## src/rtl/rail_pkg.sv

```systemverilog
// Shared types and constants for the railway crossbar switch controller.
package rail_pkg;

  typedef enum logic [1:0] {
    IDLE   = 2'd0,
    MOVE   = 2'd1,
    LOCKED = 2'd2
  } state_t;

  localparam logic ROUTE_STRAIGHT = 1'b0;
  localparam logic ROUTE_CROSS    = 1'b1;

  // One-hot grant vector for a requester index.
  function automatic logic [1:0] onehot2(input logic idx);
    return idx ? 2'b10 : 2'b01;
  endfunction

endpackage

```

## src/rtl/railway_switch_controller_rr_arb2.sv

```systemverilog
// Two-input round-robin picker: a lone requester wins, a tie goes to the port not served last.
module rr_arb2 (
  input  logic [1:0] i_req,
  input  logic       i_last,
  output logic [1:0] o_win_c
);

  always_comb begin
    o_win_c = 2'b00;
    if (i_req == 2'b11) begin
      o_win_c = i_last ? 2'b01 : 2'b10;
    end else begin
      o_win_c = i_req;
    end
  end

endmodule

```

## src/rtl/railway_switch_controller.sv

```systemverilog
// Arbitrates exclusive use of the two-track crossbar, moves sel only with no grant held,
// waits out a settle time after each route change and forces release after a hold limit.
module railway_switch_controller
  import rail_pkg::*;
#(
  parameter int unsigned SETTLE   = 4,
  parameter int unsigned MAX_HOLD = 64
) (
  input  logic       clk,
  input  logic       rst,
  input  logic [1:0] req,
  input  logic [1:0] route,
  input  logic [1:0] done,
  output logic       sel,
  output logic [1:0] grant,
  output logic       busy,
  output logic       timeout_err
);

  localparam int unsigned CNT_W = $clog2(SETTLE + 1);
  localparam int unsigned HC_W  = $clog2(MAX_HOLD);

  state_t           r_state, w_state_nxt;
  logic             r_sel, w_sel_nxt;
  logic [1:0]       r_grant, w_grant_nxt;
  logic             r_busy, w_busy_nxt;
  logic             r_to, w_to_nxt;
  logic             r_last, w_last_nxt;
  logic             r_owner, w_owner_nxt;
  logic [CNT_W-1:0] r_cnt, w_cnt_nxt;
  logic [HC_W-1:0]  r_hc, w_hc_nxt;

  logic [1:0]       w_win;
  logic             w_win_idx;
  logic             w_own_req;
  logic             w_own_done;

  rr_arb2 u_arb (
    .i_req   (req),
    .i_last  (r_last),
    .o_win_c (w_win)
  );

  assign w_win_idx  = w_win[1];
  assign w_own_req  = req[r_owner];
  assign w_own_done = done[r_owner];

  // State and output registers.
  always_ff @(posedge clk or posedge rst) begin
    if (rst) begin
      r_state <= IDLE;
      r_sel   <= ROUTE_STRAIGHT;
      r_grant <= 2'b00;
      r_busy  <= 1'b0;
      r_to    <= 1'b0;
      r_last  <= 1'b1;
      r_owner <= 1'b0;
      r_cnt   <= '0;
      r_hc    <= '0;
    end else begin
      r_state <= w_state_nxt;
      r_sel   <= w_sel_nxt;
      r_grant <= w_grant_nxt;
      r_busy  <= w_busy_nxt;
      r_to    <= w_to_nxt;
      r_last  <= w_last_nxt;
      r_owner <= w_owner_nxt;
      r_cnt   <= w_cnt_nxt;
      r_hc    <= w_hc_nxt;
    end
  end

  // Next-state and next-output logic.
  always_comb begin
    w_state_nxt = r_state;
    w_sel_nxt   = r_sel;
    w_grant_nxt = r_grant;
    w_to_nxt    = 1'b0;
    w_last_nxt  = r_last;
    w_owner_nxt = r_owner;
    w_cnt_nxt   = r_cnt;
    w_hc_nxt    = r_hc;

    unique case (r_state)
      IDLE: begin
        w_grant_nxt = 2'b00;
        if (|req) begin
          w_owner_nxt = w_win_idx;
          if (route[w_win_idx] == r_sel) begin
            w_state_nxt = LOCKED;
            w_grant_nxt = onehot2(w_win_idx);
            w_hc_nxt    = '0;
          end else begin
            w_state_nxt = MOVE;
            w_sel_nxt   = route[w_win_idx];
            w_cnt_nxt   = CNT_W'(SETTLE - 1);
          end
        end
      end

      MOVE: begin
        // Owner giving up mid-settle wins over the settle expiring.
        if (!w_own_req) begin
          w_state_nxt = IDLE;
        end else if (r_cnt == '0) begin
          w_state_nxt = LOCKED;
          w_grant_nxt = onehot2(r_owner);
          w_hc_nxt    = '0;
        end else begin
          w_cnt_nxt = r_cnt - CNT_W'(1);
        end
      end

      LOCKED: begin
        if (w_own_done || !w_own_req) begin
          w_state_nxt = IDLE;
          w_grant_nxt = 2'b00;
          w_last_nxt  = r_owner;
        end else if (r_hc == HC_W'(MAX_HOLD - 1)) begin
          w_state_nxt = IDLE;
          w_grant_nxt = 2'b00;
          w_to_nxt    = 1'b1;
          w_last_nxt  = r_owner;
        end else begin
          w_hc_nxt = r_hc + HC_W'(1);
        end
      end

      default: begin
        w_state_nxt = IDLE;
        w_grant_nxt = 2'b00;
      end
    endcase

    w_busy_nxt = (w_state_nxt != IDLE);
  end

  assign sel         = r_sel;
  assign grant       = r_grant;
  assign busy        = r_busy;
  assign timeout_err = r_to;

endmodule

```

## config.mk

```make
export PLATFORM = ihp-sg13g2
export DESIGN_NAME = railway_switch_controller
export DESIGN_NICKNAME = d
export VERILOG_FILES = /design/src/rtl/rail_pkg.sv /design/src/rtl/railway_switch_controller_rr_arb2.sv /design/src/rtl/railway_switch_controller.sv
export SDC_FILE = /design/constraint.sdc
export NUM_CORES = 1
export LEC_CHECK = 0
export BUFFER_PORTS_ARGS = -buffer_cell sg13g2_buf_4
export CORE_MARGIN = 17
export CORE_UTILIZATION = 40
export CTS_CLUSTER_DIAMETER = 100
export DETAILED_ROUTE_END_ITERATION = 10
export REMOVE_ABC_BUFFERS = 1
export SETUP_SLACK_MARGIN = 0.02
export SLEW_MARGIN = 10
export SYNTH_ARGS = -nofsm -noshare
export SYNTH_HDL_FRONTEND = slang
export SYNTH_HIERARCHICAL = 1
export SYNTH_SLANG_ARGS = --single-unit
```

## constraint.sdc

```tcl
create_clock -name clk -period 1.9 [get_ports clk]
set_input_delay 0.285 -clock clk [delete_from_list [all_inputs] [get_ports clk]]
set_output_delay 0.285 -clock clk [all_outputs]
set_load 0.01 [all_outputs]
```

# Word-level counts from Yosys, hierarchy flattened
# Index checks and enable logic that the tools add are counted.
[totals] reg_bits=18 latch_bits=0 ram_bits=0 mem_bits_ro=0 inputBits=8 memories=0
[op_classes] add_sub_neg=2 n_mul=0 n_div=0 order_cmp=2 eq_ne=14 n_shift=0 muxes=41 bitwise=1 reduce_logical=15
[ops] op="two-way mux 6 bit" count=6
[ops] op="two-way mux 2 bit" count=16
[ops] op="case mux 6 bit (3 select lines)" count=1
[ops] op="inequality test 2 bit, second input constant" count=8
[ops] op="two-way mux 3 bit" count=4
[ops] op="case mux 2 bit (3 select lines)" count=2
[ops] op="two-way mux 1 bit" count=11
[ops] op="AND reduction 7 bit" count=1
[ops] op="adder 6 x 1 -> 6 bit, second input constant" count=1
[ops] op="equality test 6 bit, second input constant" count=1
[ops] op="case mux 3 bit (2 select lines)" count=1
[ops] op="AND reduction 3 bit" count=2
[ops] op="nonzero test 2 bit" count=3
[ops] op="AND reduction 5 bit" count=1
[ops] op="equality test 2 bit, second input constant" count=2
[ops] op="< comparator 1 x 2 -> 1 bit, second input constant" count=2
[ops] op="AND reduction 2 bit" count=2
[ops] op="zero test 3 bit" count=1
[ops] op="inequality test 3 bit, second input constant" count=1
[ops] op="nonzero test 3 bit" count=1
[ops] op="subtractor 3 x 1 -> 3 bit, second input constant" count=1
[ops] op="equality test 2 x 1 -> 1 bit, second input constant" count=1
[ops] op="zero test 2 bit" count=1
[ops] op="OR reduction 2 bit" count=1
[ops] op="other kinds (4)" count=4

# Depth between registers and ports, before layout
# Gate-level depths: netlist (run 1).
[logic_depth] word_depth=9 mapped_depth=7 mapped_depth_nobuf=7

# Hierarchy
# The synthesis (run 1) kept the hierarchy.
[modules_own_cells] mod="railway_switch_controller" n_inst=1 cells_each=117 area_per_inst_um2=1868.8 seq_area_each_um2=881.8
[modules_own_cells] mod="rr_arb2" n_inst=1 cells_each=4 area_per_inst_um2=32.7 seq_area_each_um2=0.0

# Least setup slack after synthesis (run 1)
# Ideal clock, no wire load.
[synth_path] path_type="input -> register" from="input req[1]" to="register r_hc[4]" setup_time_ns=0.122 arrival_time_ns=1.283 required_ns=1.778 slack_ns=0.495 cell_stages=7 path_cell_list="inv_1 a21oi_1 mux2_2 xnor2_1 a221oi_1 nor4_1 mux2_1"
[synth_between] elab_chain_cells=7 elab_cells_between_ends=15
[synth_rtl] element="from (decl)" line="railway_switch_controller.sv:11" text="input logic [1:0] req,"
[synth_rtl] element="equality test 2 bit" line="railway_switch_controller_rr_arb2.sv:10" text="if (i_req == 2'b11) begin"
[synth_rtl] element="two-way mux 2 bit (*)" line="railway_switch_controller_rr_arb2.sv:10"
[synth_rtl] element="named net w_win[1]" line="railway_switch_controller.sv:33" text="logic [1:0] w_win;"
[synth_rtl] element="two-way mux 1 bit (not written as such) (*) (2 in series)" line="railway_switch_controller.sv:89" text="if (route[w_win_idx] == r_sel) begin"
[synth_rtl] element="equality test 1 bit (*)" line="railway_switch_controller.sv:89"
[synth_rtl] element="inequality test 2 bit (no source line) (*)"
[synth_rtl] element="AND reduction 7 bit (no source line) (*)"
[synth_rtl] element="to (signal assigned)" line="railway_switch_controller.sv:69" text="r_hc <= w_hc_nxt;"
[synth_rtl] element="to (decl)" line="railway_switch_controller.sv:31" text="logic [HC_W-1:0] r_hc, w_hc_nxt;"
# The timed path passes the listed nets; every way through them passes the cells marked *. The select of a mux whose other input is x is not followed.
# A chain may end at the register's enable or synchronous reset.

# Final worst setup path (run 1)
[layout_path] from="register r_last" to="register r_hc[4]"
[layout_between] elab_chain_cells=7
[layout_rtl] element="from (decl)" line="railway_switch_controller.sv:28" text="logic r_last, w_last_nxt;"
[layout_rtl] element="from (signal assigned)" line="railway_switch_controller.sv:66" text="r_last <= w_last_nxt;"
[layout_rtl] element="two-way mux 2 bit" line="railway_switch_controller_rr_arb2.sv:11" text="o_win_c = i_last ? 2'b01 : 2'b10;"
[layout_rtl] element="two-way mux 2 bit" line="railway_switch_controller_rr_arb2.sv:10"
[layout_rtl] element="named net w_win[1]" line="railway_switch_controller.sv:33"
[layout_rtl] element="two-way mux 1 bit (not written as such) (2 in series)" line="railway_switch_controller.sv:89"
[layout_rtl] element="equality test 1 bit" line="railway_switch_controller.sv:89"
[layout_rtl] element="inequality test 2 bit (no source line)"
[layout_rtl] element="AND reduction 7 bit (no source line)"
# The timed path passes the listed nets, and every way through them passes these cells. The select of a mux whose other input is x is not followed.

==> results of run 1 <==
==> power by group through the flow <==
stage / Clock [mW] / Sequential, mW / Combinational [mW]
after floorplan: 0 / 0.757 / 0.345
after global placement: 0 / 0.757 / 0.496
after detailed placement: 0 / 0.762 / 0.504
after CTS: 0.143 / 0.754 / 0.504
after global routing: 0.164 / 0.766 / 0.565
final: 0.136 / 0.754 / 0.501
==> worst paths after layout <==
check / cells past startpoint / to / start
min: 2 / r_cnt[2] / r_cnt[2]
max: 7 / r_hc[4] / r_last
max in group asynchronous: 3 / r_hc[0] / rst
max reg2reg: 7 / r_hc[4] / r_last
min reg2reg: 2 / r_cnt[2] / r_cnt[2]
min in group asynchronous: 2 / r_last / rst
==> routing by layer <==
metal | up-vias | global-route usage | wire, um | part of all wire
Metal1 | 470 | - | - | -
Metal2 | 393 | 0.131 | 1730 | 0.54
Metal3 | 32 | 0.0679 | 1310 | 0.41
Metal4 | 0 | 0 | 158 | 0.049
Metal5 | - | 0 | 0 | 0
==> flip-flops by register name, summed over array words and instances, names as in the netlist <==
signal,flops
r_state,2
r_last,1
r_hc,6
r_owner,1
grant,2
timeout_err,1
sel,1
busy,1
r_cnt,3
==> cell type report <==
type / instances / area [sq um]
Fill cell: 263 / 2250
Sequential cell: 18 / 882
Inverter: 9 / 49.0
Clock buffer: 5 / 45.4
Timing Repair Buffer: 16 / 203
Multi-Input combinational cell: 90 / 936
Clock inverter: 2 / 10.9
==> worst register-to-register path, stage by stage, from the launching register on <==
cell	delay, ps
dfrbpq_1	200
inv_1	40
a21oi_1	160
mux2_2	240
xnor2_1	130
a221oi_1	410
nor4_1	140
mux2_1	150
==> results.cfg, run 1 <==
[final_layout]
stdcell_area_sq_um = 2130
nNetsFinal = 148
final_cell_mix = dfrbpq_1 (18), o21ai_1 (13), buf_4 (12)
utilization = 0.486
mostFrequentLayoutCell = dfrbpq_1
diodes = 0
drive_gt1_frac = 0.143
fin_cells = 140
area_growth_pct = 12.9

[cts]
cts_resized = 0
clkTransAtPathRegs_ps = 60
clockBufferDepth = 2
cts_tree = done
root_buffer = buf_2
cts_buffers = 5
htreeDepth = 2
post-cts-setup-buffers = 0
clock_latency_ps = 190
cts_sinks = 18
cts_hold_buf = 0

[logic_synthesis]
syn_inst = 119
yosys_warnings = 4
syn_avg_cell_area_sq_um = 15.8
syn-cell-area_sq_um = 1880

[routing]
ant_nets = 0
avgViaCountPerCell = 6.39
drt_first_iter_violations = 58
wirelength_mm = 3.20
drc = 0
first_pass_iters = 4
num_vias = 895
wl_per_cell_um = 22.9

[pwr]
peakVddDrop_uv = 3890
clkPwrFrac = 0.098
total_leakage_power_nw = 150
power_density_nw_per_um2 = 654
internal_power_mw = 0.968
swShare = 0.304
p_seq_frac = 0.542
p_sw_mw = 0.424
power.total_mw = 1.39
p_comb_frac = 0.360

[setup_path]
slowest_delay_ps = 410
crit_buf_inv = 1
crit_required_ps = 1970
cp_cell_sequence = inv_1 > a21oi_1 > mux2_2 > xnor2_1 > a221oi_1 > nor4_1 > mux2_1
worst_path_max_delay_cell = a221oi_1
critPathKind = flip-flop to flip-flop
arrival_ps = 1660
cp_top_family = compound AO/OA/AOI/OAI gates
critPathLaunchType = flip-flop
reg2reg_slack_ps = 310
cp-end-kind = flip-flop
crit_fanout = 6

[timing]
max_slew_margin = 0.826
fin_hold_ws_ps = 275
fin_ws_ps = 314
setup_violations = 0
drv_fanout = 0
grt_setup_unrepaired = no
max_freq_mhz = 631
post-route-min-period_ps = 1590
finalHoldViolCount = 0
clock_skew_ps = 4.58
worst_pin_slew_ps = 436
period_share = 0.835
setup_tns_ps = 0
drv_slew = 0

[placed_design]
hpwl_mm = 2.61
dpl.cell_count = 133
dp_slack_ps = 200
io_buffers = 12
placed_area_sq_um = 2070
place_congestion = 0.436

[die]
die_h_um = 103
initial_core_util = 0.430
taps = 0
io_pins = 13
die_w_um = 103
rows = 17
core_area_sq_um = 4380
dieArea_sq_um = 10500

[grt]
grt_pass1_wl_mm = 5.46
grt_pass1_vias = 915
antenna_found_initial = 0
grt_usage = 0.0476
grt_max_degree = 9
grt_remaining_overflow = 0

[min_path]
hold_class = flip-flop to flip-flop

[job]
maxCapViolations = 0

[outcome]
status = finished clean
No activity file was read; power rests on OpenSTA's default activity.
==> inputs of run 2 (changes only) <==
==> constraint.sdc (replaced) <==
create_clock -name clk -period 1.44 [get_ports clk]
set_input_delay 0.216 -clock clk [delete_from_list [all_inputs] [get_ports clk]]
set_output_delay 0.216 -clock clk [all_outputs]
set_load 0.01 [all_outputs]
==> run 2 against run 1 <==
Against the previous run: critical path depth grew 1; clock skew is 3.1 ps higher; first-iteration DRC count is 16% higher; routed wire length is 6.5% higher; die area did not move; non-clock buffer count is 6 higher; clock power is 37% higher; combinational power increased by 47%; critical path type unchanged; critical endpoint is now r_cnt[1]; largest power group unchanged.
==> results.cfg, run 2 (same netlist as run 1, synthesis figures left out) <==
[outcome]
status = finished clean

[placed_design]
placed_area_sq_um = 2110
dpl.cell_count = 138
place_congestion = 0.451
io_buffers = 12
hpwl_mm = 2.65

[job]
maxCapViolations = 0

[timing]
drv_fanout = 0
setup_tns_ps = 0
max_freq_mhz = 759
setup_violations = 0
max_slew_margin = 0.864
grt_setup_unrepaired = yes
finalHoldViolCount = 0
post-route-min-period_ps = 1320
worst_pin_slew_ps = 340
fin_hold_ws_ps = 277
drv_slew = 0
clock_skew_ps = 7.65
period_share = 0.915

[pwr]
p_sw_mw = 0.603
clkPwrFrac = 0.098
p_comb_frac = 0.385
internal_power_mw = 1.31
p_seq_frac = 0.518
peakVddDrop_uv = 6750
power_density_nw_per_um2 = 871
swShare = 0.315
total_leakage_power_nw = 148

[grt]
grt_pass1_wl_mm = 5.72
grt_pass1_vias = 959
antenna_found_initial = 0
grt_max_degree = 9
grt_remaining_overflow = 0
grt_usage = 0.0496

[routing]
wirelength_mm = 3.41
wl_per_cell_um = 23.3
wl_metal4_um = 70
wl_metal3_mm = 1.45
first_pass_iters = 4
drt-metal2-wl_mm = 1.89
ant_nets = 0
drc = 0
drt_first_iter_violations = 67
num_vias = 946
avgViaCountPerCell = 6.48
maxUsedRoutingLayer = Metal4

[cts]
cts_tree = done
cts_sinks = 18
cts_hold_buf = 0
cts_buffers = 5
clkTransAtPathRegs_ps = 60
htreeDepth = 2
clockBufferDepth = 2
root_buffer = buf_2
clock_latency_ps = 190

[final_layout]
diodes = 0
max_flop_register = r_hc
nNetsFinal = 154
fin_cells = 146
drive_gt1_frac = 0.164
utilization = 0.501
mostFrequentLayoutCell = dfrbpq_1
largest_reg_flops = 6
stdcell_area_sq_um = 2200
fillCellCount = 252
largestRegisters = r_hc x6, r_cnt x3
final_cell_mix = dfrbpq_1 (18), o21ai_1 (13), buf_4 (12)
area_growth_pct = 16.6

[min_path]
hold_class = flip-flop to flip-flop

[setup_path]
arrival_ps = 1380
critPathLaunchType = flip-flop
crit_required_ps = 1510
reg2reg_slack_ps = 120
crit_fanout = 5
critPathKind = flip-flop to flip-flop
cp-end-kind = flip-flop

[die]
die_h_um = 103
rows = 17
initial_core_util = 0.430
dieArea_sq_um = 10500
core_area_sq_um = 4380
io_pins = 13
taps = 0
die_w_um = 103
## run 2: area by class of cell
cell class / instances / area, sq um / area share
Timing Repair Buffer: 22 / 250 / 0.114
Multi-Input combinational cell: 90 / 958 / 0.436
Clock inverter: 2 / 10.9 / 0.00496
Sequential cell: 18 / 882 / 0.402
Inverter: 9 / 49.0 / 0.0223
Clock buffer: 5 / 45.4 / 0.0207
## run 2: critical path, cell delays in order, from the launching register on
cell and delay [ps]:
dfrbpq_1 200, inv_1 40, a21oi_1 100, mux2_2 220, xnor2_1 120, buf_1 80
o21ai_1 230, o21ai_1 100, o21ai_1 100
## run 2: layer usage
| metal | up-vias | global-route usage |
|---|---|---|
| Metal1 | 485 | - |
| Metal2 | 438 | 0.130 |
| Metal3 | 23 | 0.0754 |
| Metal4 | 0 | 0 |
| Metal5 | - | 0 |
## run 2: final timing paths
| kind | start | to | cells past startpoint |
|---|---|---|---|
| worst max-delay path | r_last | r_cnt[1] | 8 |
| worst min-delay path | r_cnt[2] | r_cnt[2] | 2 |
| worst max register to register | r_last | r_cnt[1] | 8 |
| worst min register to register | r_cnt[2] | r_cnt[2] | 2 |
| max in group asynchronous | rst | r_last | 3 |
| min in group asynchronous | rst | r_state[0] | 2 |
## run 2: power groups by stage
| stage | sequential, mW | clock [mW] | combinational [mW] |
|---|---|---|---|
| finish | 0.990 | 0.187 | 0.736 |
| global route | 1.01 | 0.223 | 0.814 |
| CTS | 0.991 | 0.195 | 0.710 |
| detailed placement | 1.00 | 0 | 0.705 |
| global placement | 0.999 | 0 | 0.691 |
| floorplan | 0.998 | 0 | 0.455 |
## run 2: stage by stage
stage | worst slack (ps) | power [mW]
2_1_floorplan | 104 | 1.45
3_3_place_gp | 70.8 | 1.69
3_5_place_dp | -1.65 | 1.71
4_1_cts | 80.0 | 1.90
5_1_grt | -3.03 | 2.04
6_report | 123 | 1.91
## run 2: timing repair
item / in CTS / in global routing
setup endpoints to repair: 0 / 4
setup buffers: 0 / 1
endpoints found under the hold margin: 0 / 0
gates resized for setup: 0 / 3
==> inputs of run 3 (changes only) <==
--- a/config.mk
+++ b/config.mk
@@ -6,10 +6,13 @@
 export NUM_CORES = 1
 export LEC_CHECK = 0
 export BUFFER_PORTS_ARGS = -buffer_cell sg13g2_buf_4
+export CELL_PAD_IN_SITES_DETAIL_PLACEMENT = 1
+export CELL_PAD_IN_SITES_GLOBAL_PLACEMENT = 2
 export CORE_MARGIN = 17
-export CORE_UTILIZATION = 40
+export CORE_UTILIZATION = 34
 export CTS_CLUSTER_DIAMETER = 100
 export DETAILED_ROUTE_END_ITERATION = 10
+export PLACE_DENSITY_LB_ADDON = 0.1
 export REMOVE_ABC_BUFFERS = 1
 export SETUP_SLACK_MARGIN = 0.02
 export SLEW_MARGIN = 10
==> run 3 against run 2 <==
Against the previous run: global-route usage decreased by 0.25 points; hold slack got worse by 3.5 ps; sequential cell count unchanged; register-to-register slack improved by 20 ps; via count decreased by 6.4%.
==> results.cfg, run 3 (same netlist as run 1, synthesis figures left out) <==
[die]
io_pins = 13
initial_core_util = 0.355
die_w_um = 108
core_area_sq_um = 5310
taps = 0
rows = 19
dieArea_sq_um = 11800
die_h_um = 108

[cts]
clockBufferDepth = 2
clkTransAtPathRegs_ps = 40
clock_latency_ps = 190
root_buffer = buf_4
cts_buffers = 5
cts_tree = done
htreeDepth = 2
cts_sinks = 18
post-cts-setup-buffers = 0

[grt]
grt_max_degree = 9
grt_remaining_overflow = 0
grt_pass1_vias = 995
grt_usage = 0.0471
antenna_found_initial = 0
grt_pass1_wl_mm = 6.14

[placed_design]
dpl.cell_count = 139
hpwl_mm = 2.81
dp_slack_ps = 63.7
io_buffers = 12
place_congestion = 0.489

[final_layout]
largestRegisters = r_hc x6, r_cnt x3
final_cell_mix = dfrbpq_1 (18), buf_4 (17), o21ai_1 (13)
fillCellCount = 380
diodes = 0
fin_cells = 146
largest_reg_flops = 6
drive_gt1_frac = 0.164
area_growth_pct = 18.0
nNetsFinal = 154
mostFrequentLayoutCell = dfrbpq_1
max_flop_register = r_hc

[pwr]
power_density_nw_per_um2 = 891
total_leakage_power_nw = 189
power.total_mw = 1.98
peakVddDrop_uv = 3730

[outcome]
status = finished clean

[setup_path]
critPathLaunchType = flip-flop
crit_fanout = 6
r2r_cells = 8
critPathKind = flip-flop to flip-flop
arrival_ps = 1370
reg2reg_slack_ps = 140
cp-end-kind = flip-flop
crit_required_ps = 1510
r2r_start = r_last
r2r_end = r_hc[1]

[min_path]
hold_class = primary input to asynchronous set/reset pin

[timing]
grt_setup_unrepaired = no
finalHoldViolCount = 0
drv_fanout = 0
fin_ws_ps = 143
worst_pin_slew_ps = 315
clock_skew_ps = 5.74
period_share = 0.901
setup_tns_ps = 0
post-route-min-period_ps = 1300
setup_violations = 0
fin_hold_ws_ps = 273
max_slew_margin = 0.874
drv_slew = 0
max_freq_mhz = 771

[routing]
num_vias = 885
ant_nets = 0
drc = 0
avgViaCountPerCell = 6.06
wl_per_cell_um = 25.0
wirelength_mm = 3.65
first_pass_iters = 3
drt_first_iter_violations = 47

[job]
maxCapViolations = 0
==> run 3: area by class of cell <==
| class | instances | area (sq um) | area share |
|---|---|---|---|
| multi-input cells | 90 | 958 | 0.431 |
| flip-flops and latches | 18 | 882 | 0.397 |
| repair buffers | 22 | 250 | 0.113 |
| clock buffers | 5 | 72.6 | 0.0327 |
| inverters | 9 | 49.0 | 0.0220 |
| clock inverters | 2 | 10.9 | 0.00490 |
==> run 3: metal layers <==
| layer | GRT usage | wire length [um] | share of wire |
|---|---|---|---|
| Metal2 | 0.118 | 1970 | 0.54 |
| Metal4 | 0 | 3 | 0.00082 |
| Metal5 | 0 | 0 | 0 |
| Metal3 | 0.0761 | 1680 | 0.46 |
==> run 3: timing repair <==
item,in CTS,in global routing
hold buffers,0,0
endpoints found under the setup margin,0,2
resized for setup,0,2
==> run 3: worst max-delay path by stage <==
stage / start / end / slack (ps) / cells past startpoint
finish: r_last / r_hc[1] / 140 / 8
global route: r_last / r_hc[4] / 20 / 8
CTS: r_last / r_hc[4] / 140 / 8
detailed placement: req[1] / r_hc[4] / 60 / 9
global placement: req[1] / r_hc[4] / 80 / 9
floorplan: req[1] / r_hc[4] / 100 / 7
==> run 3: power breakdown <==
group          switching, mW  internal, mW  total, mW
combinational          0.381         0.347      0.728
clock                  0.123         0.132      0.255
sequential             0.104         0.893      0.997
total                  0.608          1.37       1.98
==> run 3: critical path: stages (launching register included) <==
cell and delay (ps):
dfrbpq_1 190, inv_1 40, a21oi_1 100, mux2_2 220, xnor2_1 120, a221oi_1 110
buf_2 140, nor4_1 170, a21o_1 100
==> run 3: per-stage QoR <==
stage                util  area, sq um
global placement    0.399         2120
detailed placement  0.399         2120
global route        0.419         2220
CTS                 0.415         2200
finish              0.419         2220
floorplan               -         1870
